## src/rtl/obstacle_scheduler_if.sv

```systemverilog
// Obstacle scheduler bus: game events in, slot positions/types and speed out.
// The scheduler uses the master side; the renderer/collision side uses slave.
interface obstacle_scheduler_if;
    logic [1:0] game_tick;
    logic       start_pulse;
    logic       crash;
    logic [1:0] obs_valid;
    logic [7:0] obs0_x;
    logic [7:0] obs1_x;
    logic [1:0] obs0_type;
    logic [1:0] obs1_type;
    logic [2:0] speed;
    logic       running;

    modport master (
        input  game_tick, start_pulse, crash,
        output obs_valid, obs0_x, obs1_x, obs0_type, obs1_type, speed, running
    );

    modport slave (
        output game_tick, start_pulse, crash,
        input  obs_valid, obs0_x, obs1_x, obs0_type, obs1_type, speed, running
    );
endinterface

```

## src/rtl/obstacle_scheduler.sv

```systemverilog
// Two-slot obstacle sequencer for the dino game: LFSR-driven spawning with a
// minimum gap, per-frame scrolling, and a speed ramp tied to elapsed run time.
module obstacle_scheduler #(
    parameter logic [7:0] X_START    = 8'd160,
    parameter logic [7:0] MIN_GAP    = 8'd48,
    parameter logic [9:0] SPEED_STEP = 10'd512,
    parameter logic [2:0] MAX_SPEED  = 3'd4,
    parameter logic [7:0] LFSR_SEED  = 8'hA5
) (
    input  logic                 clk,
    input  logic                 rst_n,
    obstacle_scheduler_if.master bus
);

    typedef enum logic [1:0] {IDLE, RUN, FROZEN} state_t;

    state_t          state_q, state_d;
    logic [1:0]      valid_q, valid_d;
    logic [1:0][7:0] x_q, x_d;
    logic [1:0][1:0] type_q, type_d;
    logic [2:0]      speed_q, speed_d;
    logic [7:0]      lfsr_q, lfsr_d;
    logic [7:0]      gap_q, gap_d;
    logic [9:0]      tick_cnt_q, tick_cnt_d;
    logic [8:0]      gap_sum;
    logic            spawn_slot;
    logic            tick;
    logic            unused_half_tick;

    assign tick             = bus.game_tick[0];
    assign unused_half_tick = bus.game_tick[1];

    always_comb begin
        state_d    = state_q;
        valid_d    = valid_q;
        x_d        = x_q;
        type_d     = type_q;
        speed_d    = speed_q;
        gap_d      = gap_q;
        tick_cnt_d = tick_cnt_q;
        spawn_slot = 1'b0;
        gap_sum    = {1'b0, gap_q} + {6'd0, speed_q};
        // The LFSR free-runs on frame ticks in every state so idle time adds entropy.
        lfsr_d     = tick ? {lfsr_q[6:0], lfsr_q[7] ^ lfsr_q[5] ^ lfsr_q[4] ^ lfsr_q[3]}
                          : lfsr_q;

        case (state_q)
            IDLE: begin
                valid_d    = '0;
                x_d        = '0;
                type_d     = '0;
                speed_d    = 3'd1;
                gap_d      = '0;
                tick_cnt_d = '0;
                if (bus.start_pulse) state_d = RUN;
            end
            RUN: begin
                if (bus.crash) begin
                    state_d = FROZEN;
                end else if (tick) begin
                    for (int i = 0; i < 2; i++) begin
                        if (valid_q[i]) begin
                            if (x_q[i] >= {5'd0, speed_q}) begin
                                x_d[i] = x_q[i] - {5'd0, speed_q};
                            end else begin
                                valid_d[i] = 1'b0;
                                x_d[i]     = '0;
                            end
                        end
                    end
                    gap_d = gap_sum[8] ? 8'hFF : gap_sum[7:0];
                    // Free slots are judged on valid_q, so a slot expiring this tick waits a tick.
                    if (gap_q >= MIN_GAP && lfsr_q[1:0] == 2'b00 && valid_q != 2'b11) begin
                        spawn_slot         = valid_q[0];
                        valid_d[spawn_slot] = 1'b1;
                        x_d[spawn_slot]     = X_START;
                        type_d[spawn_slot]  = lfsr_q[3:2];
                        gap_d               = '0;
                    end
                    if (tick_cnt_q == SPEED_STEP - 10'd1) begin
                        tick_cnt_d = '0;
                        if (speed_q < MAX_SPEED) speed_d = speed_q + 3'd1;
                    end else begin
                        tick_cnt_d = tick_cnt_q + 10'd1;
                    end
                end
            end
            FROZEN: begin
                if (bus.start_pulse) begin
                    valid_d    = '0;
                    x_d        = '0;
                    type_d     = '0;
                    speed_d    = 3'd1;
                    gap_d      = '0;
                    tick_cnt_d = '0;
                    state_d    = RUN;
                end
            end
            default: state_d = IDLE;
        endcase
    end

    always_ff @(posedge clk) begin
        if (!rst_n) begin
            state_q    <= IDLE;
            valid_q    <= '0;
            x_q        <= '0;
            type_q     <= '0;
            speed_q    <= 3'd1;
            lfsr_q     <= LFSR_SEED;
            gap_q      <= '0;
            tick_cnt_q <= '0;
        end else begin
            state_q    <= state_d;
            valid_q    <= valid_d;
            x_q        <= x_d;
            type_q     <= type_d;
            speed_q    <= speed_d;
            lfsr_q     <= lfsr_d;
            gap_q      <= gap_d;
            tick_cnt_q <= tick_cnt_d;
        end
    end

    assign bus.obs_valid = valid_q;
    assign bus.obs0_x    = x_q[0];
    assign bus.obs1_x    = x_q[1];
    assign bus.obs0_type = type_q[0];
    assign bus.obs1_type = type_q[1];
    assign bus.speed     = speed_q;
    assign bus.running   = (state_q == RUN);

endmodule

```

## src/flat_wrapper.sv

```systemverilog
// flat-port wrapper written by rule: the top's interface ports become plain ports
module obstacle_scheduler_flat 
#(
    parameter logic [7:0] X_START    = 8'd160,
    parameter logic [7:0] MIN_GAP    = 8'd48,
    parameter logic [9:0] SPEED_STEP = 10'd512,
    parameter logic [2:0] MAX_SPEED  = 3'd4,
    parameter logic [7:0] LFSR_SEED  = 8'hA5
)
  (clk, rst_n, bus_game_tick, bus_start_pulse, bus_crash, bus_obs_valid, bus_obs0_x, bus_obs1_x, bus_obs0_type, bus_obs1_type, bus_speed, bus_running);
  obstacle_scheduler_if bus_i ();
  input  logic clk;
  input  logic rst_n;
  input wire logic [$bits(bus_i.game_tick)-1:0] bus_game_tick;
  input wire logic [$bits(bus_i.start_pulse)-1:0] bus_start_pulse;
  input wire logic [$bits(bus_i.crash)-1:0] bus_crash;
  output wire logic [$bits(bus_i.obs_valid)-1:0] bus_obs_valid;
  output wire logic [$bits(bus_i.obs0_x)-1:0] bus_obs0_x;
  output wire logic [$bits(bus_i.obs1_x)-1:0] bus_obs1_x;
  output wire logic [$bits(bus_i.obs0_type)-1:0] bus_obs0_type;
  output wire logic [$bits(bus_i.obs1_type)-1:0] bus_obs1_type;
  output wire logic [$bits(bus_i.speed)-1:0] bus_speed;
  output wire logic [$bits(bus_i.running)-1:0] bus_running;
  assign bus_i.game_tick = bus_game_tick;
  assign bus_i.start_pulse = bus_start_pulse;
  assign bus_i.crash = bus_crash;
  assign bus_obs_valid = bus_i.obs_valid;
  assign bus_obs0_x = bus_i.obs0_x;
  assign bus_obs1_x = bus_i.obs1_x;
  assign bus_obs0_type = bus_i.obs0_type;
  assign bus_obs1_type = bus_i.obs1_type;
  assign bus_speed = bus_i.speed;
  assign bus_running = bus_i.running;
  obstacle_scheduler #(.X_START(X_START), .MIN_GAP(MIN_GAP), .SPEED_STEP(SPEED_STEP), .MAX_SPEED(MAX_SPEED), .LFSR_SEED(LFSR_SEED)) u_core (.clk(clk), .rst_n(rst_n), .bus(bus_i));
endmodule
```

## config.mk

```make
export PLATFORM = asap7
export DESIGN_NAME = obstacle_scheduler_flat
export DESIGN_NICKNAME = d
export VERILOG_FILES = /design/src/rtl/obstacle_scheduler_if.sv /design/src/rtl/obstacle_scheduler.sv /design/src/flat_wrapper.sv
export SDC_FILE = /design/constraint.sdc
export NUM_CORES = 1
export LEC_CHECK = 0
export BUFFER_PORTS_ARGS = -buffer_cell BUFx3_ASAP7_75t_R
export CAP_MARGIN = 5
export CORE_ASPECT_RATIO = 1.2
export CORE_UTILIZATION = 50
export CORNER = BC
export CTS_CLUSTER_DIAMETER = 40
export DETAILED_ROUTE_END_ITERATION = 10
export GPL_ROUTABILITY_DRIVEN = 0
export PLACE_DENSITY_LB_ADDON = 0.25
export SYNTH_ARGS = -nofsm -noshare
export SYNTH_HDL_FRONTEND = slang
export SYNTH_SLANG_ARGS = --single-unit
```

## constraint.sdc

```tcl
# times in ps, capacitances in fF
create_clock -name clk -period 300 [get_ports clk]
set_input_delay 15 -clock clk [delete_from_list [all_inputs] [get_ports clk]]
set_output_delay 15 -clock clk [all_outputs]
set_load 2 [all_outputs]
```

==> results of run 1 <==
-- per-layer routing --
metal	vias up	global-route usage	routed length, microns
M7	-	0	0
M6	0	0	0
M5	0	0.0212	21
M4	23	0.0197	65
M3	159	0.161	411
M2	1721	0.181	314
M1	1283	-	-
-- layout by cell type (no fill, tap or decap), types with 2 or more instances in the layout --
cell	synthesis	layout
AND2x2	30	30
AO22x1	2	2
OAI22x1	2	2
AOI21x1	4	4
AND3x1	18	18
AND4x1	2	2
AO221x1	2	2
AOI211x1	4	4
AO21x1	27	27
OAI21x1	9	9
DFFHQNx1	53	53
NOR3x1	2	2
BUFx2	13	8
AO32x1	11	11
OR4x1	6	6
INVx3	1	3
INVx1	40	40
OA21x2	15	15
NOR2x1	18	18
OR3x1	13	13
AND4x2	2	2
OA211x2	14	14
OR2x2	5	5
BUFx3	0	33
OR5x1	5	5
AND5x1	4	4
NAND2x1	21	21
NAND3x1	3	3
INVx2	4	4
FAx1	4	4
XOR2x2	4	4
XNOR2x2	7	7
-- cell type report --
cell class,count,share of cell area
repair buffers,36,0.0633
multi-input cells,239,0.518
well taps,74,0.0440
clock buffers,6,0.0122
flip-flops and latches,53,0.315
inverters,46,0.0440
clock inverters,2,0.00297
-- power by group through the flow --
stage,logic [mW],registers [mW],clock network (mW)
6_report,0.0748,0.277,0.138
5_1_grt,0.0782,0.278,0.148
3_5_place_dp,0.0737,0.288,0
2_1_floorplan,0.0664,0.287,0
3_3_place_gp,0.0733,0.288,0
4_1_cts,0.0748,0.277,0.141
-- cells by family (layout without fill, tap and decap cells) --
kind of cell / count (synthesis) / after routing
AOI/OAI and AO/OA: 95 / 95
DFF: 53 / 53
and+or+nand+nor: 129 / 129
buffers and inverters: 62 / 90
adders and majority gates: 4 / 4
xor gates and xnor gates: 11 / 11
-- metrics by stage --
step           hold WS (ps)  cells  area (sq um)
6_report               2.84    456          49.0
5_1_grt               0.422    456          49.0
4_1_cts                1.50    456          49.0
3_5_place_dp           43.9    445          48.1
3_3_place_gp           43.6    445          48.1
2_1_floorplan          28.7    354          44.4
-- final timing paths --
check | endpoint | slack (ps) | cells past startpoint
worst max-delay path | u_core.gap_q[2] | 40 | 8
worst min-delay path | u_core.state_q[0] | 3 | 4
worst max register to register | u_core.gap_q[2] | 40 | 8
worst min register to register | u_core.tick_cnt_q[1] | 46 | 2
-- worst register-to-register path, stage delays in order (launching register included) --
cell	delay, ps
DFFHQNx1	47
OR2x2	23
FAx1	25
FAx1	35
OR3x1	33
OR3x1	30
NOR2x1	22
OA21x2	21
OA21x2	15
-- state kept, by name, summed over array words and instances (netlist names), 3 cells and up --
name,count
u_core.bus.obs0_x,8
u_core.lfsr_q,8
u_core.bus.speed,3
u_core.tick_cnt_q,10
u_core.bus.obs1_x,8
u_core.gap_q,8
==> metrics, run 1 <==
XOR/XNOR Fraction of Synth Area=0.0397; Die Span Y=12.3 microns; CP delay by family, top=simple AND/OR/NAND/NOR gates; hold crit path type=input port to register; Worst Slack Setup Final=39.6 ps; sequential cell area=15.5 sq um; Synth area leaders=DFFHQNx1 (35%), AND2x2 (5.9%), AO21x1 (5.3%), NAND2x1 (4.1%), INVx1 (3.9%); Switching Share=0.277; CP max stage delay=47 ps; RSZ-0062 raised after global routing=false; ant diodes=0; Critical R2R Launch=u_core.gap_q[0]; Routed WL=812 microns; Peak Freq=3840 MHz; Slew headroom=0.672; global-route wire length before repair=1350 microns; Clock Pin Slew Worst Setup and Hold Paths=35 ps; layout cell share with drive strength beyond 1=0.343; DIE WIDTH=10.6 microns; cells after synthesis=354; CTS Sinks=53; postcts setup bufs=0; status=completed; Post-synth ARST share=0; crit path cell chain=OR2x2 > FAx1 > FAx1 > OR3x1 > OR3x1 > NOR2x1 > OA21x2 > OA21x2; Slew @ Worst Pin=105 ps; crit path time final=260 ps; critical path's slowest cell=DFFHQNx1; crit path launch type=register; Fill cells=469; kind of critical path=register to register; number of DRC markers in iteration 0=62; nets=391; synthesized area per cell=0.125 sq um; Syn-to-layout area delta=10.4%; final hold viol count=0; drt pass-1 iters=4; Hold Startpoint=bus_crash; worst-skew pair later-pin latency=44 ps; Simple-Gate Fraction of Synth Area=0.272; CTS resizes=0; via count=3186; max_cap viols=0; Final period util=0.868; Cell Int Power=354 uW; worst ir drop on vdd=2820 uV; logic gate share of total power=0.153; Final Slew Violations=0; setup total negative slack=0 ps; largest net degree at the start of global routing=44; DP HPWL=585 microns; CP required=335 ps; Site Rows=37; Post-Place Setup Slack=42.6 ps; crit path buf inv count=0; IO Port Bufs=30; adder-cell area share of the yosys netlist=0.0184; total power draw=490 uW; ys flop type=DFFHQNx1; Final Util=0.575; Post-Syn Area=44.4 sq um; syn_nets=364; Clk Tree Root Cell=BUFx2; largest family of logic cells by synthesized area=simple AND/OR/NAND/NOR gates; top-area cell type share of the netlist area=0.348; core area=85.2 sq um; vias in the first global route=2990; PD cells=10000 nW/um^2; most common cell in the netlist=DFFHQNx1; Routed WL per cell=1.78 microns; Worst setup EP type=register; Syn. warnings=1; GRT Residual Overflow=0; register area share after synthesis=0.348; synth cell count leaders=DFFHQNx1 (53), INVx1 (40), AND2x2 (30); cts hold-fix bufs=3; total CTS buffers=5; Worst Clk Skew=4.46 ps; CTS tree=built; Total GRT Usage=0.0787; post-synthesis compound-gate area fraction=0.242; die area=131 sq um; Clock Path Buffers=2; Static Leak=31.9 nW; arrival time at the worst endpoint=296 ps; setup violators final=0; Flop pwr share=0.566; CP max FO=6; register bit total from synthesis=53; vias per std cell=6.99; Switch Pwr=136 uW; Setup crit start=u_core.gap_q[0]; clock power share=0.282; antenna viol nets, final=0; Cell variety after synth=38; Initial Util=0.521; # DRC=0; most area-hungry cell type in the Yosys netlist=DFFHQNx1; IO Pins=32; Multi-input gate area=25.4 sq um; htree depth=2
No activity file was read; power rests on OpenSTA's default activity.
==> inputs of run 2 (changes only) <==
Settings changed: BUFFER_PORTS_ARGS -buffer_cell BUFx3_ASAP7_75t_R to -buffer_cell BUFx4_ASAP7_75t_R.
==> metrics, run 2 (synthesized netlist as in run 1, its figures left out) <==
via count=3172; worst-skew pair later-pin latency=43 ps; Fill cells=507; CTS Sinks=53; core area=85.2 sq um; Static Leak=31.9 nW; Die Span Y=12.3 microns; Flop pwr share=0.590; commonest non-fill, non-tap cell in the layout=DFFHQNx1; setup violators final=0; IO Port Bufs=30; CP required=335 ps; layout cell share with drive strength beyond 1=0.339; Initial Util=0.521; Routed WL=816 microns; RSZ-0062 raised after global routing=false; die area=131 sq um; CP max FO=6; Multi-input gate area=25.4 sq um; Clock Path Buffers=2; DIE WIDTH=10.6 microns; Total GRT Usage=0.0773; arrival time at the worst endpoint=294 ps; Final Util=0.577; Clk Tree Root Cell=BUFx2; clock power share=0.250; fin cells=454; number of DRC markers in iteration 0=84; Site Rows=37; CTS tree=built; vias per std cell=6.99; ant diodes=0; Final period util=0.863; Switching Share=0.277; most frequent cells in the layout=DFFHQNx1 (53), INVx1 (40), AND2x2 (30), BUFx4 (30), AO21x1 (27); crit path launch type=register; vias in the first global route=2994; hold crit path type=input port to register; max reg flops=10; nets=390; drt pass-1 iters=3; total CTS buffers=5; logic gate share of total power=0.160; Slew headroom=0.674; Syn-to-layout area delta=10.8%; max_cap viols=0; Clock Pin Slew Worst Setup and Hold Paths=33 ps; DP HPWL=589 microns; # DRC=0; crit path time final=259 ps; Cell Int Power=340 uW; IO Pins=32; htree depth=2; Worst Clk Skew=4.19 ps; Peak Freq=3860 MHz; Routed WL per cell=1.80 microns; Worst setup EP type=register; status=completed; DP Cell Count=445; global-route wire length before repair=1330 microns; PD cells=9550 nW/um^2; largest net degree at the start of global routing=44; Final Slew Violations=0; most flop-heavy register=u_core.tick_cnt_q; Switch Pwr=130 uW; GRT Residual Overflow=0; setup total negative slack=0 ps; kind of critical path=register to register; sequential cell area=15.5 sq um; Slew @ Worst Pin=104 ps; final hold slack=6.07 ps; worst ir drop on vdd=2270 uV; final hold viol count=0; antenna viol nets, final=0
## run 2: changes by cell type in the layout (fill, tap and decap cells not counted)
cell	previous run	this run
BUFx12	1	0
BUFx3	33	3
BUFx4	0	30
BUFx4f	0	1
INVx3	3	1
## run 2: critical path, cell delays in order (launching register included)
cell	delay [ps]
DFFHQNx1	47
OR2x2	23
FAx1	26
FAx1	35
OR3x1	33
OR3x1	30
NOR2x1	22
OA21x2	21
OA21x2	15
## run 2: power groups by stage
stage / registers [mW] / clock network [mW] / logic (mW)
2_1_floorplan: 0.287 / 0 / 0.0664
5_1_grt: 0.278 / 0.124 / 0.0784
3_5_place_dp: 0.288 / 0 / 0.0742
3_3_place_gp: 0.288 / 0 / 0.0738
4_1_cts: 0.277 / 0.118 / 0.0748
6_report: 0.277 / 0.117 / 0.0751
## run 2: repair_timing
item,CTS,global route
setup buffers,0,0
gates resized for setup,0,0
hold endpoints to repair,1,1
hold buffers,1,1
## run 2: routing by layer
metal / up-vias / GRT usage / wire, microns
M2: 1716 / 0.173 / 315
M3: 153 / 0.161 / 416
M4: 24 / 0.0212 / 66
M5: 0 / 0.0189 / 18
M6: 0 / 0 / 0
M1: 1279 / - / -
M7: - / 0 / 0
## run 2: area by class of cell
type                            instances  share of cell area
Clock buffer                            7              0.0113
Multi-Input combinational cell        239               0.516
Sequential cell                        53               0.314
Tap cell                               74              0.0439
Inverter                               46              0.0439
Timing Repair Buffer                   35              0.0705
## run 2: stage by stage
step                setup slack (ps)  area, sq um  power (mW)
detailed placement              42.0         48.5       0.362
global route                    35.3         49.2       0.480
CTS                             42.6         49.1       0.471
finish                          41.0         49.2       0.470
floorplan                       43.5         44.4       0.353
global placement                44.2         48.5       0.361
## run 2: worst paths after layout
check	from	to	slack (ps)	cells past startpoint
max reg2reg	u_core.gap_q[0]	u_core.gap_q[2]	41	8
min reg2reg	u_core.tick_cnt_q[1]	u_core.tick_cnt_q[1]	46	2
min	rst_n	u_core.lfsr_q[2]	6	2
max	u_core.gap_q[0]	u_core.gap_q[2]	41	8
==> inputs of run 3 (changes only) <==
Settings changed: CORE_ASPECT_RATIO 1.2 to 0.9.
==> metrics, run 3 (synthesized netlist as in run 1, its figures left out) <==
CTS Sinks=53; setup total negative slack=0 ps; max_cap viols=0; Total GRT Usage=0.0787; Peak Freq=3840 MHz; # DRC=0; antenna viol nets, final=0; IO Port Bufs=30; Final Util=0.579; WL M3=414 microns; GR peak layer=M2; critical path's slowest cell=DFFHQNx1; largest net degree at the start of global routing=44; Clock Pin Slew Worst Setup and Hold Paths=38 ps; Final period util=0.867; crit path buf inv count=0; DP Cell Count=436; M4 WL=68 microns; GRT Residual Overflow=0; total CTS buffers=5; Switching Share=0.267; nets=391; CP required=336 ps; M2 GRT Util=0.187; most frequent cells in the layout=DFFHQNx1 (53), INVx1 (40), AND2x2 (30), BUFx4 (30), AO21x1 (27); Static Leak=32.5 nW; via count=3206; CP max stage delay=47 ps; Syn-to-layout area delta=11.3%; core area=85.4 sq um; die area=131 sq um; Flop pwr share=0.532; status=completed; htree depth=2; global-route wire length before repair=1360 microns; M4 usage=0.0233; max reg flops=10; Cell Int Power=383 uW; Routed WL per cell=1.85 microns; arrival time at the worst endpoint=296 ps; DP HPWL=594 microns; Slew headroom=0.637; Clock Path Buffers=2; vias per std cell=7.19; setup violators final=0; number of DRC markers in iteration 0=63; logic gate share of total power=0.144; Clk Tree Root Cell=BUFx2; ant diodes=0; CTS tree=built; commonest non-fill, non-tap cell in the layout=DFFHQNx1; CP max FO=6; worst ir drop on vdd=4190 uV; layout cell share with drive strength beyond 1=0.343; Initial Util=0.520; fin cells=446; Final Slew Violations=0; vias in the first global route=3107; Switch Pwr=139 uW; drt pass-1 iters=3; PD cells=10600 nW/um^2; kind of critical path=register to register; DIE WIDTH=11.9 microns; Worst setup EP type=register; Slew @ Worst Pin=116 ps; crit path cell chain=OR2x2 > FAx1 > FAx1 > OR3x1 > OR3x1 > NOR2x1 > OA21x2 > OA21x2; Die Span Y=10.9 microns; M2 WL=332 microns; clock power share=0.324; hold crit path type=input port to register; M3 Use GR=0.158; worst-skew pair later-pin latency=45 ps; RSZ-0062 raised after global routing=false; IO Pins=32; final hold slack=3.34 ps; final hold viol count=0; CP delay by family, top=simple AND/OR/NAND/NOR gates; most flop-heavy register=u_core.tick_cnt_q; Site Rows=32; crit path launch type=register; CTS resizes=0; Routed WL=826 microns; crit path time final=260 ps; Worst Clk Skew=5.23 ps
[run 3: cell count changes in the layout (fill, tap and decap cells not counted), sizes merged]
| cell | previous run | this run |
|---|---|---|
| BUF | 42 | 43 |
| INV | 46 | 47 |
[run 3: per-layer routing]
metal	part of all wire	vias up
M1	-	1282
M2	0.40	1768
M3	0.50	140
M4	0.082	16
M5	0.012	0
M6	0	0
M7	0	-
[run 3: layout make-up]
type                    count  area [sq um]
fillers                   497          35.9
multi-input cells         239          25.4
flip-flops and latches     53          15.5
repair buffers             36          3.56
inverters                  46          2.16
well taps                  64          1.87
clock buffers               7         0.919
clock inverters             1        0.0729
[run 3: path summary, 6_finish.rpt]
path                                           start              endpoint  slack, ps  cells past startpoint
worst min-delay path                           rst_n      u_core.lfsr_q[2]          3                      2
worst max register to register       u_core.gap_q[0]       u_core.gap_q[1]         40                      8
worst min register to register  u_core.tick_cnt_q[1]  u_core.tick_cnt_q[1]         46                      2
worst max-delay path                 u_core.gap_q[0]       u_core.gap_q[1]         40                      8
[run 3: power groups by stage]
stage	sequential, mW	clock (mW)	combinational (mW)
global route	0.278	0.178	0.0786
global placement	0.288	0	0.0738
floorplan	0.287	0	0.0664
finish	0.278	0.169	0.0752
CTS	0.278	0.171	0.0750
detailed placement	0.288	0	0.0745
[run 3: stage by stage]
stage          setup slack, ps  instance area, sq um  total power [mW]
3_5_place_dp              42.8                  48.3             0.362
5_1_grt                   31.0                  49.4             0.534
4_1_cts                   40.9                  49.4             0.524
6_report                  39.9                  49.4             0.522
2_1_floorplan             43.5                  44.4             0.353
3_3_place_gp              45.0                  48.3             0.361
[run 3: timing repair]
action                    in CTS  in global routing
setup buffers                  0                  0
hold buffers                   1                  1
hold endpoints to repair       1                  1
